<file path="src/rtl/sort_pkg.sv">
// sort_pkg: shared constants and types for the sort pipeline and its unloader.
//   M          : sort_top input vector length
//   N          : element width in bits
//   W          : number of sort stages == results per sort job
//   UNL_DEPTH  : unloader result-buffer depth in jobs (>=2)
//   res_vec_t  : one job's aligned result vector, lane 0 in the low bits
package sort_pkg;
  localparam int M         = 4;
  localparam int N         = 8;
  localparam int W         = 4;
  localparam int UNL_DEPTH = 4;

  localparam int IDX_W = (W > 1) ? $clog2(W) : 1;
  localparam int CNT_W = $clog2(UNL_DEPTH + 1);
  localparam int PTR_W = $clog2(UNL_DEPTH);

  typedef logic [W-1:0][N-1:0] res_vec_t;

  typedef enum logic {ST_IDLE = 1'b0, ST_SEND = 1'b1} unl_state_e;

  // Number of set bits in a tag vector (jobs still travelling through deskew).
  function automatic int popcnt(input logic [W-1:0] v);
    int c;
    c = 0;
    for (int i = 0; i < W; i++) c += int'(v[i]);
    return c;
  endfunction
endpackage

</file>
<file path="src/rtl/sort_unl_fifo.sv">
// sort_unl_fifo: job-granular result FIFO for sort_unloader.
//   clk, rst_n : clock, async active-low reset
//   i_push     : write i_data at end of cycle (ignored when full unless popping)
//   i_data     : aligned result vector
//   i_pop      : drop head entry at end of cycle (ignored when empty)
//   o_head     : head entry (valid while o_empty=0)
//   o_empty    : registered empty flag
//   o_count    : registered occupancy
module sort_unl_fifo
  import sort_pkg::*;
(
  input  logic             clk,
  input  logic             rst_n,
  input  logic             i_push,
  input  res_vec_t         i_data,
  input  logic             i_pop,
  output res_vec_t         o_head,
  output logic             o_empty,
  output logic [CNT_W-1:0] o_count
);
  res_vec_t         mem_q [UNL_DEPTH];
  logic [PTR_W-1:0] wr_ptr_q, wr_ptr_d, rd_ptr_q, rd_ptr_d;
  logic [CNT_W-1:0] count_q, count_d;
  logic             empty_q, empty_d, full_q, full_d;
  logic             do_push, do_pop;

  // A push into a full FIFO is legal when the head leaves in the same cycle.
  assign do_pop  = i_pop & ~empty_q;
  assign do_push = i_push & (~full_q | do_pop);

  function automatic logic [PTR_W-1:0] ptr_inc(input logic [PTR_W-1:0] p);
    return (p == PTR_W'(UNL_DEPTH - 1)) ? '0 : p + 1'b1;
  endfunction

  always_comb begin
    wr_ptr_d = do_push ? ptr_inc(wr_ptr_q) : wr_ptr_q;
    rd_ptr_d = do_pop  ? ptr_inc(rd_ptr_q) : rd_ptr_q;
    count_d  = count_q;
    if (do_push && !do_pop)      count_d = count_q + 1'b1;
    else if (do_pop && !do_push) count_d = count_q - 1'b1;
    empty_d = (count_d == '0);
    full_d  = (count_d == CNT_W'(UNL_DEPTH));
  end

  always_ff @(posedge clk or negedge rst_n) begin
    if (!rst_n) begin
      wr_ptr_q <= '0;
      rd_ptr_q <= '0;
      count_q  <= '0;
      empty_q  <= 1'b1;
      full_q   <= 1'b0;
    end else begin
      wr_ptr_q <= wr_ptr_d;
      rd_ptr_q <= rd_ptr_d;
      count_q  <= count_d;
      empty_q  <= empty_d;
      full_q   <= full_d;
    end
  end

  // Storage needs no reset: entries are only read behind a valid count.
  always_ff @(posedge clk) begin
    if (do_push) mem_q[wr_ptr_q] <= i_data;
  end

  assign o_head  = mem_q[rd_ptr_q];
  assign o_empty = empty_q;
  assign o_count = count_q;
endmodule

</file>
<file path="src/rtl/sort_unloader.sv">
// sort_unloader: deskews sort_top's staggered result lanes, buffers whole
// jobs, and serializes them one word per handshake in lane order.
//   clk, rst_n    : clock, async active-low reset
//   i_start       : job launch request (same cycle sort_top samples i_chi)
//   o_start_ready : a launch is accepted this cycle
//   i_y_q         : sort_top result lanes, lane i valid i+1 cycles after launch
//   o_valid/i_ready/o_data/o_idx/o_last : serialized output stream
//   o_drop        : pulse, cycle after an i_start that was refused
module sort_unloader
  import sort_pkg::*;
(
  input  logic             clk,
  input  logic             rst_n,
  input  logic             i_start,
  output logic             o_start_ready,
  input  res_vec_t         i_y_q,
  output logic             o_valid,
  input  logic             i_ready,
  output logic [N-1:0]     o_data,
  output logic [IDX_W-1:0] o_idx,
  output logic             o_last,
  output logic             o_drop
);
  logic             accept;
  logic [W-1:0]     tag_q, tag_d;
  logic             drop_q, drop_d;
  unl_state_e       state_q, state_d;
  logic [IDX_W-1:0] idx_q, idx_d;
  res_vec_t         aligned, fifo_head;
  logic             fifo_empty;
  logic [CNT_W-1:0] fifo_count;
  logic             push, pop, hs, last;
  logic [CNT_W:0]   occ;

  // Credit covers both buffered jobs and jobs still in the deskew pipe, so an
  // accepted job always finds a FIFO slot when its tag exits.
  assign occ           = (CNT_W+1)'(fifo_count) + (CNT_W+1)'(popcnt(tag_q));
  assign o_start_ready = (occ < (CNT_W+1)'(UNL_DEPTH));
  assign accept        = i_start & o_start_ready;

  // Tag bit j set means a job launched j+1 cycles ago; exit aligns with lanes.
  always_comb begin
    tag_d[0] = accept;
    for (int j = 1; j < W; j++) tag_d[j] = tag_q[j-1];
  end
  assign push = tag_q[W-1];

  // Lane i arrives i+1 cycles after launch; delay it W-1-i cycles so every
  // lane lines up with the undelayed top lane.
  for (genvar gi = 0; gi < W; gi++) begin : g_lane
    if (gi == W - 1) begin : g_thru
      assign aligned[gi] = i_y_q[gi];
    end else begin : g_dly
      localparam int D = W - 1 - gi;
      logic [D-1:0][N-1:0] sr_q, sr_d;
      always_comb begin
        sr_d[0] = i_y_q[gi];
        for (int j = 1; j < D; j++) sr_d[j] = sr_q[j-1];
      end
      always_ff @(posedge clk or negedge rst_n) begin
        if (!rst_n) sr_q <= '0;
        else        sr_q <= sr_d;
      end
      assign aligned[gi] = sr_q[D-1];
    end
  end

  sort_unl_fifo u_fifo (
    .clk     (clk),
    .rst_n   (rst_n),
    .i_push  (push),
    .i_data  (aligned),
    .i_pop   (pop),
    .o_head  (fifo_head),
    .o_empty (fifo_empty),
    .o_count (fifo_count)
  );

  assign o_valid = (state_q == ST_SEND);
  assign last    = o_valid && (idx_q == IDX_W'(W - 1));
  assign hs      = o_valid & i_ready;
  assign pop     = hs & last;

  // Entering SEND on the push edge makes the word visible as soon as the
  // FIFO entry is, giving W+1 cycles from launch to first o_valid.
  always_comb begin
    state_d = state_q;
    idx_d   = idx_q;
    drop_d  = i_start & ~o_start_ready;
    unique case (state_q)
      ST_IDLE: if (push || !fifo_empty) state_d = ST_SEND;
      ST_SEND: if (pop && !push && fifo_count == CNT_W'(1)) state_d = ST_IDLE;
      default: state_d = ST_IDLE;
    endcase
    if (hs) idx_d = last ? '0 : idx_q + 1'b1;
  end

  always_ff @(posedge clk or negedge rst_n) begin
    if (!rst_n) begin
      tag_q   <= '0;
      drop_q  <= 1'b0;
      state_q <= ST_IDLE;
      idx_q   <= '0;
    end else begin
      tag_q   <= tag_d;
      drop_q  <= drop_d;
      state_q <= state_d;
      idx_q   <= idx_d;
    end
  end

  assign o_data = o_valid ? fifo_head[idx_q] : '0;
  assign o_idx  = idx_q;
  assign o_last = last;
  assign o_drop = drop_q;
endmodule

</file>
<file path="config.mk">
export PLATFORM = asap7
export DESIGN_NAME = sort_unloader
export DESIGN_NICKNAME = d
export VERILOG_FILES = /design/src/rtl/sort_pkg.sv /design/src/rtl/sort_unl_fifo.sv /design/src/rtl/sort_unloader.sv
export SDC_FILE = /design/constraint.sdc
export NUM_CORES = 1
export LEC_CHECK = 0
export BUFFER_PORTS_ARGS = -buffer_cell BUFx2_ASAP7_75t_R
export CORE_MARGIN = 1.5
export CORE_UTILIZATION = 25
export CORNER = BC
export CTS_BUF_LIST = BUFx4_ASAP7_75t_R BUFx8_ASAP7_75t_R
export CTS_CLUSTER_SIZE = 12
export DETAILED_ROUTE_END_ITERATION = 6
export MAX_ROUTING_LAYER = M5
export PLACE_DENSITY = 0.49
export SETUP_SLACK_MARGIN = 40.0
export SLEW_MARGIN = 20
export SYNTH_ARGS = -nofsm -noshare
export SYNTH_HDL_FRONTEND = slang
export SYNTH_SLANG_ARGS = --single-unit
</file>
<file path="constraint.sdc">
# times in ps, capacitances in fF
create_clock -name clk -period 190 [get_ports clk]
set_input_delay 38 -clock clk [delete_from_list [all_inputs] [get_ports clk]]
set_output_delay 38 -clock clk [all_outputs]
set_load 2 [all_outputs]
</file>
==> results of run 1 <==
[worst max-delay path: stages, from the launching register on]
cell	delay (ps)
DFFASRHQNx1	43
BUFx6f	18
BUFx4f	16
BUFx6f	14
NAND2x1	6
OA211x2	25
OR3x1	25
AO33x2	31
BUFx3	15
[cell usage after synthesis]
cell type | number | area share
AND2x2 | 39 | 0.027
AND3x1 | 9 | 0.0062
AND3x2 | 1 | 0.00080
AND4x1 | 6 | 0.0048
AND5x1 | 4 | 0.0037
AO21x1 | 64 | 0.044
AO32x1 | 2 | 0.0018
AO33x2 | 8 | 0.0092
AOI21x1 | 101 | 0.093
AOI22x1 | 16 | 0.018
BUFx12f | 9 | 0.019
BUFx2 | 44 | 0.025
BUFx3 | 23 | 0.016
BUFx4f | 1 | 0.00092
BUFx6f | 3 | 0.0034
DFFASRHQNx1 | 65 | 0.19
DFFHQNx1 | 128 | 0.29
FAx1 | 1 | 0.0016
INVx1 | 90 | 0.031
INVx2 | 2 | 0.00092
MAJx2 | 2 | 0.0021
NAND2x1 | 34 | 0.023
NOR2x1 | 4 | 0.0028
NOR2x2 | 1 | 0.0011
OA211x2 | 160 | 0.15
OA21x2 | 3 | 0.0024
OAI21x1 | 4 | 0.0037
OR2x2 | 1 | 0.00069
OR3x1 | 19 | 0.013
OR5x1 | 1 | 0.00092
TIEHIx1 | 1 | 0.00034
XNOR2x2 | 8 | 0.010
[logic make-up after synthesis]
kind of cell    Yosys count  synth area share
other cells               1         0.0003438
buf+inv                 172           0.09582
xor+xnor                  8           0.01009
flops                   193            0.4871
compound gates          358            0.3187
fa+ha+maj                 3          0.003668
simple gates            119           0.08424
[final cells by class]
class                           instances  area (µm²)
Tie cell                               65       2.843
Clock inverter                         12      0.8019
Tap cell                              166       4.841
Fill cell                            2284       344.6
Timing Repair Buffer                  238       28.15
Inverter                               92       4.170
Sequential cell                       193       61.97
Multi-Input combinational cell        488       54.02
Clock buffer                           20       3.281
[repair_timing]
| item | in CTS | in global routing |
|---|---|---|
| cloned | 21 | 7 |
| pin swaps | 22 | 38 |
| endpoints found under the hold margin | 42 | 0 |
| hold buffers | 50 | 0 |
| resized for setup | 99 | 60 |
| endpoints found under the setup margin | 155 | 155 |
| setup buffers | 28 | 8 |
[registers in the layout, indices dropped and copies added, names as in the netlist]
signal and cells:
aligned 16, u_fifo.mem_q 128, g_lane.g_dly.sr_q 8, u_fifo.o_count 3, o_drop 1, tag_q 4, g_lane.g_dly.sr_d 24, u_fifo.full_q 1
o_valid 1, o_idx 2, u_fifo.wr_ptr_q 2, u_fifo.o_empty 1, u_fifo.rd_ptr_q 2
[report_power, final]
part	internal (W)	switching, W	total (W)	leakage [nW]
clock network	0.000468	0.000557	0.00103	3.32
logic	0.00206	0.00169	0.00375	77.7
registers	0.00243	0.000420	0.00285	26.1
total	0.00496	0.00267	0.00763	107
[through the flow]
step           setup TNS, ps    util  setup slack [ps]  total power, W
4_1_cts                -8793  0.3094            -95.19        0.007384
3_3_place_gp           -2436  0.2762            -39.80        0.005965
5_1_grt                -9951  0.3172            -101.4        0.007865
2_1_floorplan         -44.42       -            -5.954        0.005414
3_5_place_dp           -2426  0.2762            -39.70        0.005982
6_report               -8799  0.3172            -95.03        0.007630
[worst min-delay path by stage]
stage | slack, ps | endpoint | start | cells past startpoint
final | 7 | g_lane[2].g_dly.sr_q[3]$_DFF_PN0_ | i_y_q[19] | 3
after floorplan | 12 | u_fifo.o_empty$_DFF_PN1_ | rst_n | 0
after global routing | 2 | g_lane[0].g_dly.sr_d[13]$_DFF_PN0_ | i_y_q[5] | 3
after global placement | 31 | aligned[3]$_DFF_PN0_ | g_lane[0].g_dly.sr_d[19]$_DFF_PN0_ | 1
after detailed placement | 31 | g_lane[0].g_dly.sr_d[19]$_DFF_PN0_ | g_lane[0].g_dly.sr_d[11]$_DFF_PN0_ | 1
after CTS | 3 | g_lane[0].g_dly.sr_d[15]$_DFF_PN0_ | i_y_q[7] | 3
[per-layer routing]
metal	vias to the layer above	part of all wire	track usage	routed length (µm)
M1	3435	-	-	-
M2	5354	0.42	0.1480	1432
M3	407	0.48	0.1206	1637
M4	68	0.065	0.01774	220
M5	0	0.031	0.01976	107
M6	0	0	-	0
M7	-	0	-	0
==> impl_metrics.ini, run 1 <==
[cells_and_area]
diodes = 0
layout_common_cells = OA211x2 (160), DFFHQNx1 (128), AOI21x1 (101)
drive_gt1_frac = 0.4567
layout.cells.non_filler = 1274
mostFrequentLayoutCell = OA211x2
area_growth_pct = 25.83
nets = 1132
fin_area_um2 = 160.1

[clocking]
clk_latency_ps = 52
h-tree-depth = 4
cts.sinks = 193
clk_pin_slew_ps = 15
root_buffer = BUFx8
cts_tree = done
clk_path_buf_depth = 2
cts_buffers = 17

[outcome]
status = complete, but fails checks
violations = setup timing

[global_route]
grt_use_total = 0.08157
overflow = 0
first_global_vias = 7978
grt_max_degree = 49
grt_pass1_wl_um = 4880

[setup_path]
worstPathArrival_ps = 247
cp-end-kind = output port
start_kind = register
r2r_start = o_idx[0]$_DFFE_PN0P_
critPathKind = register to output port
crit_required_ps = 152
r2r-end = u_fifo.mem_q[0][28]$_DFFE_PP_
crit_fanout = 8
r2r_cells = 12
endpoint = o_data[7]
critPathLaunch = u_fifo.rd_ptr_q[0]$_DFFE_PN0P_
reg2reg_setup_slack_ps = -65

[floorplanning]
die_w_um = 25.56
die_area_um2 = 653.2
die-height_um = 25.56
io_pins = 50
rows = 83
core_um2 = 504.6
initial_utilization = 0.2521

[power]
p_per_area_nw_per_um2 = 47660
p_leak_nw = 107.1
ir_drop_mv = 10.18

[drt]
vias = 9264
viasPerCell = 7.272
dr.pass1.iters = 4
drt-total-wl_um = 3398
drc = 0
wl_per_cell_um = 2.667
ant_nets = 0
drt_iter0_drc = 299

[synth]
netlist_area_um2 = 127.2
ys_seq_area_frac = 0.4871
synth_cell_types = 32
ys_ff_latch = 193
synth_warnings = 1
postSynthAreaPerCell_um2 = 0.1490
syn_inst = 854

[sta]
hold_viol = 0
worst_slack_ps = -95.03
rsz0062_at_grt = yes
slew_headroom = 0.7298
setup_viol = 148
skew_ps = 4.350
layout_min_cycle_time_ps = 285.0
worst_pin_slew_ps = 86.47
post-route-period-util = 1.500
fin_hold_ws_ps = 6.883
drv_slew = 0
max_freq_ghz = 3.508

[min_path]
hp-class = input port to register

[placement]
port_buffers = 49
place_hpwl_um = 2073
dpl_cell_area_um2 = 139.4
dp_cells = 1128
gp_congestion = 0.6016

[run]
drv_cap = 0
Note: power is estimated with default switching activity, not from simulation.
==> inputs of run 2 (changes only) <==
Settings changed: SYNTH_HIERARCHICAL set to 1, SYNTH_MINIMUM_KEEP_SIZE set to 0.
==> run 2 against run 1 <==
Net effect:
- the run still ends with setup timing unresolved
- first-iteration DRC count is 58% lower
- sequential power is 6% higher
- clock power is 4% higher
- final area is 7.6% higher
- count of clock-buffer cells in the layout is 3 lower
- cell count is 12% higher
- critical path depth is 1 higher
==> impl_metrics.ini, run 2 <==
[outcome]
status = complete, but fails checks
violations = setup timing

[clocking]
h-tree-depth = 4
cts_buffers = 17
clk_path_buf_depth = 2
clk_pin_slew_ps = 16
root_buffer = BUFx8
clk_latency_ps = 54
cts.sinks = 193
cts_tree = done

[setup_path]
critPathKind = register to output port
reg2reg_setup_slack_ps = -57
cp-end-kind = output port
crit_chain = BUFx3 > BUFx6f > NAND2x1 > OA211x2 > AO21x1 > AO21x1 > OR2x2 > OA211x2 > BUFx2
r2r_start = o_idx[1]$_DFFE_PN0P_
start_kind = register
critPathTopFamily = compound AO/OA/AOI/OAI gates
crit_required_ps = 152
path_buf_inv = 3
r2r_cells = 11
crit_fanout = 21
r2r-end = u_fifo/mem_q[3][3]$_DFFE_PP_
cp_slowest_cell = DFFASRHQNx1
worstPathArrival_ps = 270
worst_path_largest_cell_delay_ps = 50

[drt]
ant_nets = 0
viasPerCell = 5.868
dr.pass1.iters = 3
drt-total-wl_um = 2695
wl_per_cell_um = 1.882
drt_iter0_drc = 127
drc = 0
vias = 8403

[cells_and_area]
nets = 1292
multi_input_area_um2 = 56.37
final_util = 0.3498
diodes = 0
largest_reg_flops = 128
drive_gt1_frac = 0.5497
layout_common_cells = BUFx3 (143), INVx1 (128), DFFHQNx1 (128)
fin_area_um2 = 172.3
final.fill_count = 2353
register_area_um2 = 61.97
layout.cells.non_filler = 1432
mostFrequentLayoutCell = BUFx3
area_growth_pct = 38.98
largest_register = u_fifo/mem_q

[floorplanning]
io_pins = 50
core_um2 = 492.6
rows = 82
initial_utilization = 0.2517
die_w_um = 25.27
die_area_um2 = 638.4
die-height_um = 25.27

[global_route]
grt_pass1_wl_um = 4179
first_global_vias = 7976
overflow = 0
grt_max_degree = 65
grt_use_total = 0.06906

[min_path]
holdPathStages = 2
min_from = i_y_q[27]
hp-class = input port to register
hold_end = u_fifo/mem_q[0][27]$_DFFE_PP_

[placement]
dpl_cell_area_um2 = 151.7
port_buffers = 49
place_hpwl_um = 1793
dp_cells = 1294
gp_congestion = 0.5787

[sta]
worst_slack_ps = -118.1
post-route-period-util = 1.621
worst_pin_slew_ps = 109.8
skew_ps = 7.426
setup_viol = 149
layout_min_cycle_time_ps = 308.1
rsz0062_at_grt = yes
max_freq_ghz = 3.246
slew_headroom = 0.6570
fin_hold_ws_ps = 5.595
hold_viol = 0
drv_slew = 0

[synth]
synth_top_area_share = 0.3011
syn_inst = 891
synthArstFlopShare = 0.3368
yosysTopAreaCell = DFFHQNx1
synth_area_leaders = DFFHQNx1 (30%), DFFASRHQNx1 (20%), NOR2x1 (12%)
synthFlopType = DFFHQNx1
synth_warnings = 33
netlist_area_um2 = 124.0
ys_ff_latch = 193
synth_cell_types = 29
postSynthAreaPerCell_um2 = 0.1391
synthTopCellsByCount = NOR2x1 (166), INVx1 (131), DFFHQNx1 (128), AO21x2 (112), AO21x1 (99)
ys_seq_area_frac = 0.4999
yosys.cell_count.top_type = NOR2x1

[power]
p_leak_nw = 108.8
ir_drop_mv = 12.27
p_per_area_nw_per_um2 = 55690

[run]
drv_cap = 0
## run 2: logic make-up after synthesis
group                    count (synthesis)  share of synthesized area
AO/OA/AOI/OAI                          262                     0.2107
XOR/XNOR                                 7                   0.009057
adder cells (fa/ha/maj)                  1                   0.001647
buffers and inverters                  185                     0.1063
flip-flops                             193                     0.4999
other                                    2                  0.0007057
AND/OR/NAND/NOR                        241                     0.1717
## run 2: metal layers
layer,track usage,wire length (µm),up-vias
M2,0.1255,1260,4662
M7,-,0,-
M1,-,-,3489
M5,0.01770,67,0
M3,0.1007,1254,204
M4,0.01588,113,48
M6,-,0,0
## run 2: stage by stage
step	setup WS, ps	setup TNS [ps]	power, W
floorplan	-47.24	-3936	0.006917
detailed placement	-62.44	-2680	0.008076
global route	-127.9	-8177	0.009933
global placement	-61.69	-2588	0.008059
finish	-118.1	-7092	0.009595
CTS	-121.6	-6668	0.009605
## run 2: area by class of cell
cell class / count / share of cell area
flip-flops and latches: 193 / 0.3597
multi-input cells: 511 / 0.3272
repair buffers: 333 / 0.2055
inverters: 132 / 0.03487
well taps: 164 / 0.02776
clock buffers: 17 / 0.01726
tie cells: 65 / 0.01650
clock inverters: 15 / 0.01032
repair inverters: 2 / 0.0009309
## run 2: worst max-delay path by stage
stage | from | cells after the start | end | slack [ps]
6_report | u_fifo/rd_ptr_q[1]$_DFFE_PN0P_ | 9 | o_data[1] | -118
5_1_grt | u_fifo/rd_ptr_q[1]$_DFFE_PN0P_ | 10 | o_data[0] | -128
3_5_place_dp | u_fifo/rd_ptr_q[1]$_DFFE_PN0P_ | 8 | o_data[0] | -62
2_1_floorplan | u_fifo/rd_ptr_q[0]$_DFFE_PN0P_ | 8 | o_data[0] | -47
3_3_place_gp | u_fifo/rd_ptr_q[1]$_DFFE_PN0P_ | 9 | o_data[1] | -62
4_1_cts | u_fifo/rd_ptr_q[1]$_DFFE_PN0P_ | 10 | o_data[0] | -122
## run 2: where the power goes
part	leakage (nW)	total, W	internal, W	switching, W
registers	27.3	0.00303	0.00257	0.000451
logic	77.9	0.00550	0.00331	0.00218
clock network	3.61	0.00107	0.000458	0.000616
## run 2: worst reg2reg max path: cells and delay by family, from the launching register on
kind | cells | stage delay (ps)
AOI/OAI and AO/OA | 2 | 38
and+or+nand+nor | 4 | 76
DFF | 1 | 43
buffers and inverters | 5 | 85
## run 2: what timing repair did
item,CTS,global route
setup buffers,20,4
pin swaps,8,7
hold buffers,53,10
resized for setup,133,14
endpoints found under the hold margin,31,10
endpoints found under the setup margin,152,154
cloned,19,0
==> inputs of run 3 (changes only) <==
Settings changed: PLACE_DENSITY 0.49 to 0.48.
Clock period 190 ps to 340 ps, I/O delays scaled along.
==> run 3 against run 2 <==
Net effect:
- the run still ends with setup timing unresolved
- clock power decreased by 44%
- critical path depth increased by 1
- clock skew decreased by 3.4 ps
- largest power group unchanged
==> impl_metrics.ini, run 3 (synthesized netlist as in run 2, its figures left out) <==
[clocking]
cts_buffers = 17
cts_tree = done
root_buffer = BUFx8
clk_pin_slew_ps = 15
cts.sinks = 193
clk_path_buf_depth = 2
clk_latency_ps = 52
h-tree-depth = 4

[sta]
post-route-period-util = 1.010
slew_headroom = 0.5680
skew_ps = 3.983
worst_pin_slew_ps = 138.3
setup_viol = 5
max_freq_ghz = 2.912
layout_min_cycle_time_ps = 343.4
worst_slack_ps = -3.379
hold_viol = 0
rsz0062_at_grt = yes
drv_slew = 0

[global_route]
overflow = 0
grt_pass1_wl_um = 3813
grt_max_degree = 38
grt_use_total = 0.06429
first_global_vias = 6680

[setup_path]
critPathKind = register to output port
worstPathArrival_ps = 275
crit_required_ps = 272
r2r_cells = 7
r2r-end = u_fifo/mem_q[1][21]$_DFFE_PP_
r2r_start = o_valid$_DFF_PN0_
crit_fanout = 7
cp-end-kind = output port
start_kind = register
reg2reg_setup_slack_ps = 84

[cells_and_area]
largest_reg_flops = 128
layout.cells.non_filler = 1184
area_growth_pct = 11.69
mostFrequentLayoutCell = NOR2x1
largest_register = u_fifo/mem_q
diodes = 0
fin_area_um2 = 138.5
nets = 1044
final.fill_count = 2215
drive_gt1_frac = 0.3098
layout_common_cells = NOR2x1 (166), INVx1 (131), DFFHQNx1 (128)

[min_path]
min_from = i_y_q[2]
holdPathStages = 1
hp-class = input port to register
hold_end = g_lane[0].g_dly.sr_d[10]$_DFF_PN0_

[floorplanning]
initial_utilization = 0.2517
core_um2 = 492.6
io_pins = 50
die-height_um = 25.27
die_w_um = 25.27
rows = 82
die_area_um2 = 638.4

[placement]
place_hpwl_um = 1594
dp_cells = 1134
dpl_cell_area_um2 = 130.3
port_buffers = 49
gp_congestion = 0.5683

[drt]
dr.pass1.iters = 4
m4WireLength_um = 128
drt_iter0_drc = 182
viasPerCell = 6.093
vias = 7214
drc = 0
wl_m2_um = 1182
wl_m3_um = 1132
drt-total-wl_um = 2514
wl_per_cell_um = 2.123
ant_nets = 0

[run]
drv_cap = 0

[power]
p_leak_nw = 73.61
ir_drop_mv = 5.901
p_per_area_nw_per_um2 = 32580

[outcome]
status = complete, but fails checks
violations = setup timing
==> run 3: cell count changes in the layout (fill, tap and decap cells not counted), moves of 9 or more <==
cell | before | now
NOR2x1 | 39 | 166
BUFx4f | 11 | 2
BUFx3 | 143 | 17
BUFx12f | 28 | 1
BUFx2 | 106 | 43
NOR2x2 | 127 | 0
BUFx6f | 44 | 15
==> run 3: worst max-delay path by stage <==
stage,slack (ps),to,from,cells past startpoint
floorplan,59,o_data[6],u_fifo/rd_ptr_q[1]$_DFFE_PN0P_,9
global route,-13,o_data[6],u_fifo/rd_ptr_q[1]$_DFFE_PN0P_,10
global placement,38,o_data[3],u_fifo/rd_ptr_q[1]$_DFFE_PN0P_,9
detailed placement,38,o_data[3],u_fifo/rd_ptr_q[1]$_DFFE_PN0P_,9
finish,-3,o_data[2],u_fifo/rd_ptr_q[1]$_DFFE_PN0P_,10
CTS,-3,o_data[6],u_fifo/rd_ptr_q[1]$_DFFE_PN0P_,10
==> run 3: layout make-up <==
type                       instances  area (µm²)  area share
multi-input combinational        511       48.73      0.3519
clock buffer                      19       3.324     0.02401
clock inverter                    13       1.283    0.009267
timing repair buffer              87       9.725     0.07024
sequential                       193       61.97      0.4476
inverter                         132       5.803     0.04191
tap                              164       4.782     0.03454
tie                               65       2.843     0.02053
==> run 3: critical path: stages, from the launching register on <==
cell         delay [ps]
DFFASRHQNx1          43
BUFx6f               20
BUFx6f               16
BUFx16f              17
OA211x2              21
AO21x1               17
AND2x2               14
AO21x1               16
OR2x2                16
OA211x2              27
BUFx6f               13
==> run 3: per-stage QoR <==
stage / hold slack, ps / setup WS [ps] / utilization / setup TNS, ps / total power, W
after floorplan: 30.83 / 58.69 / - / 0 / 0.003577
after global placement: 31.25 / 38.29 / 0.2646 / 0 / 0.003749
after detailed placement: 31.23 / 37.56 / 0.2646 / 0 / 0.003752
after CTS: 8.875 / -2.895 / 0.2807 / -18.56 / 0.004531
after global routing: 7.436 / -12.98 / 0.2811 / -90.02 / 0.004686
final: 13.95 / -3.379 / 0.2811 / -6.441 / 0.004510
==> run 3: power by group <==
| part | leakage, nW | switching, W | internal [W] |
|---|---|---|---|
| logic | 42.6 | 0.000915 | 0.00128 |
| registers | 27.3 | 0.000272 | 0.00144 |
| clock network | 3.66 | 0.000326 | 0.000274 |
==> run 3: repair_timing <==
item / 4_1_cts / 5_1_grt
setup endpoints to repair: 8 / 8
hold buffers: 0 / 0
resized for setup: 18 / 3
pin swaps: 0 / 4
cloned: 9 / 0
endpoints found under the hold margin: 0 / 0
setup buffers: 9 / 0
==> run 3: layer usage <==
| metal | track usage | up-vias | share of wire |
|---|---|---|---|
| M1 | - | 2993 | - |
| M2 | 0.1181 | 3966 | 0.47 |
| M3 | 0.08871 | 204 | 0.45 |
| M4 | 0.01943 | 51 | 0.051 |
| M5 | 0.01708 | 0 | 0.028 |
| M6 | - | 0 | 0 |
| M7 | - | - | 0 |
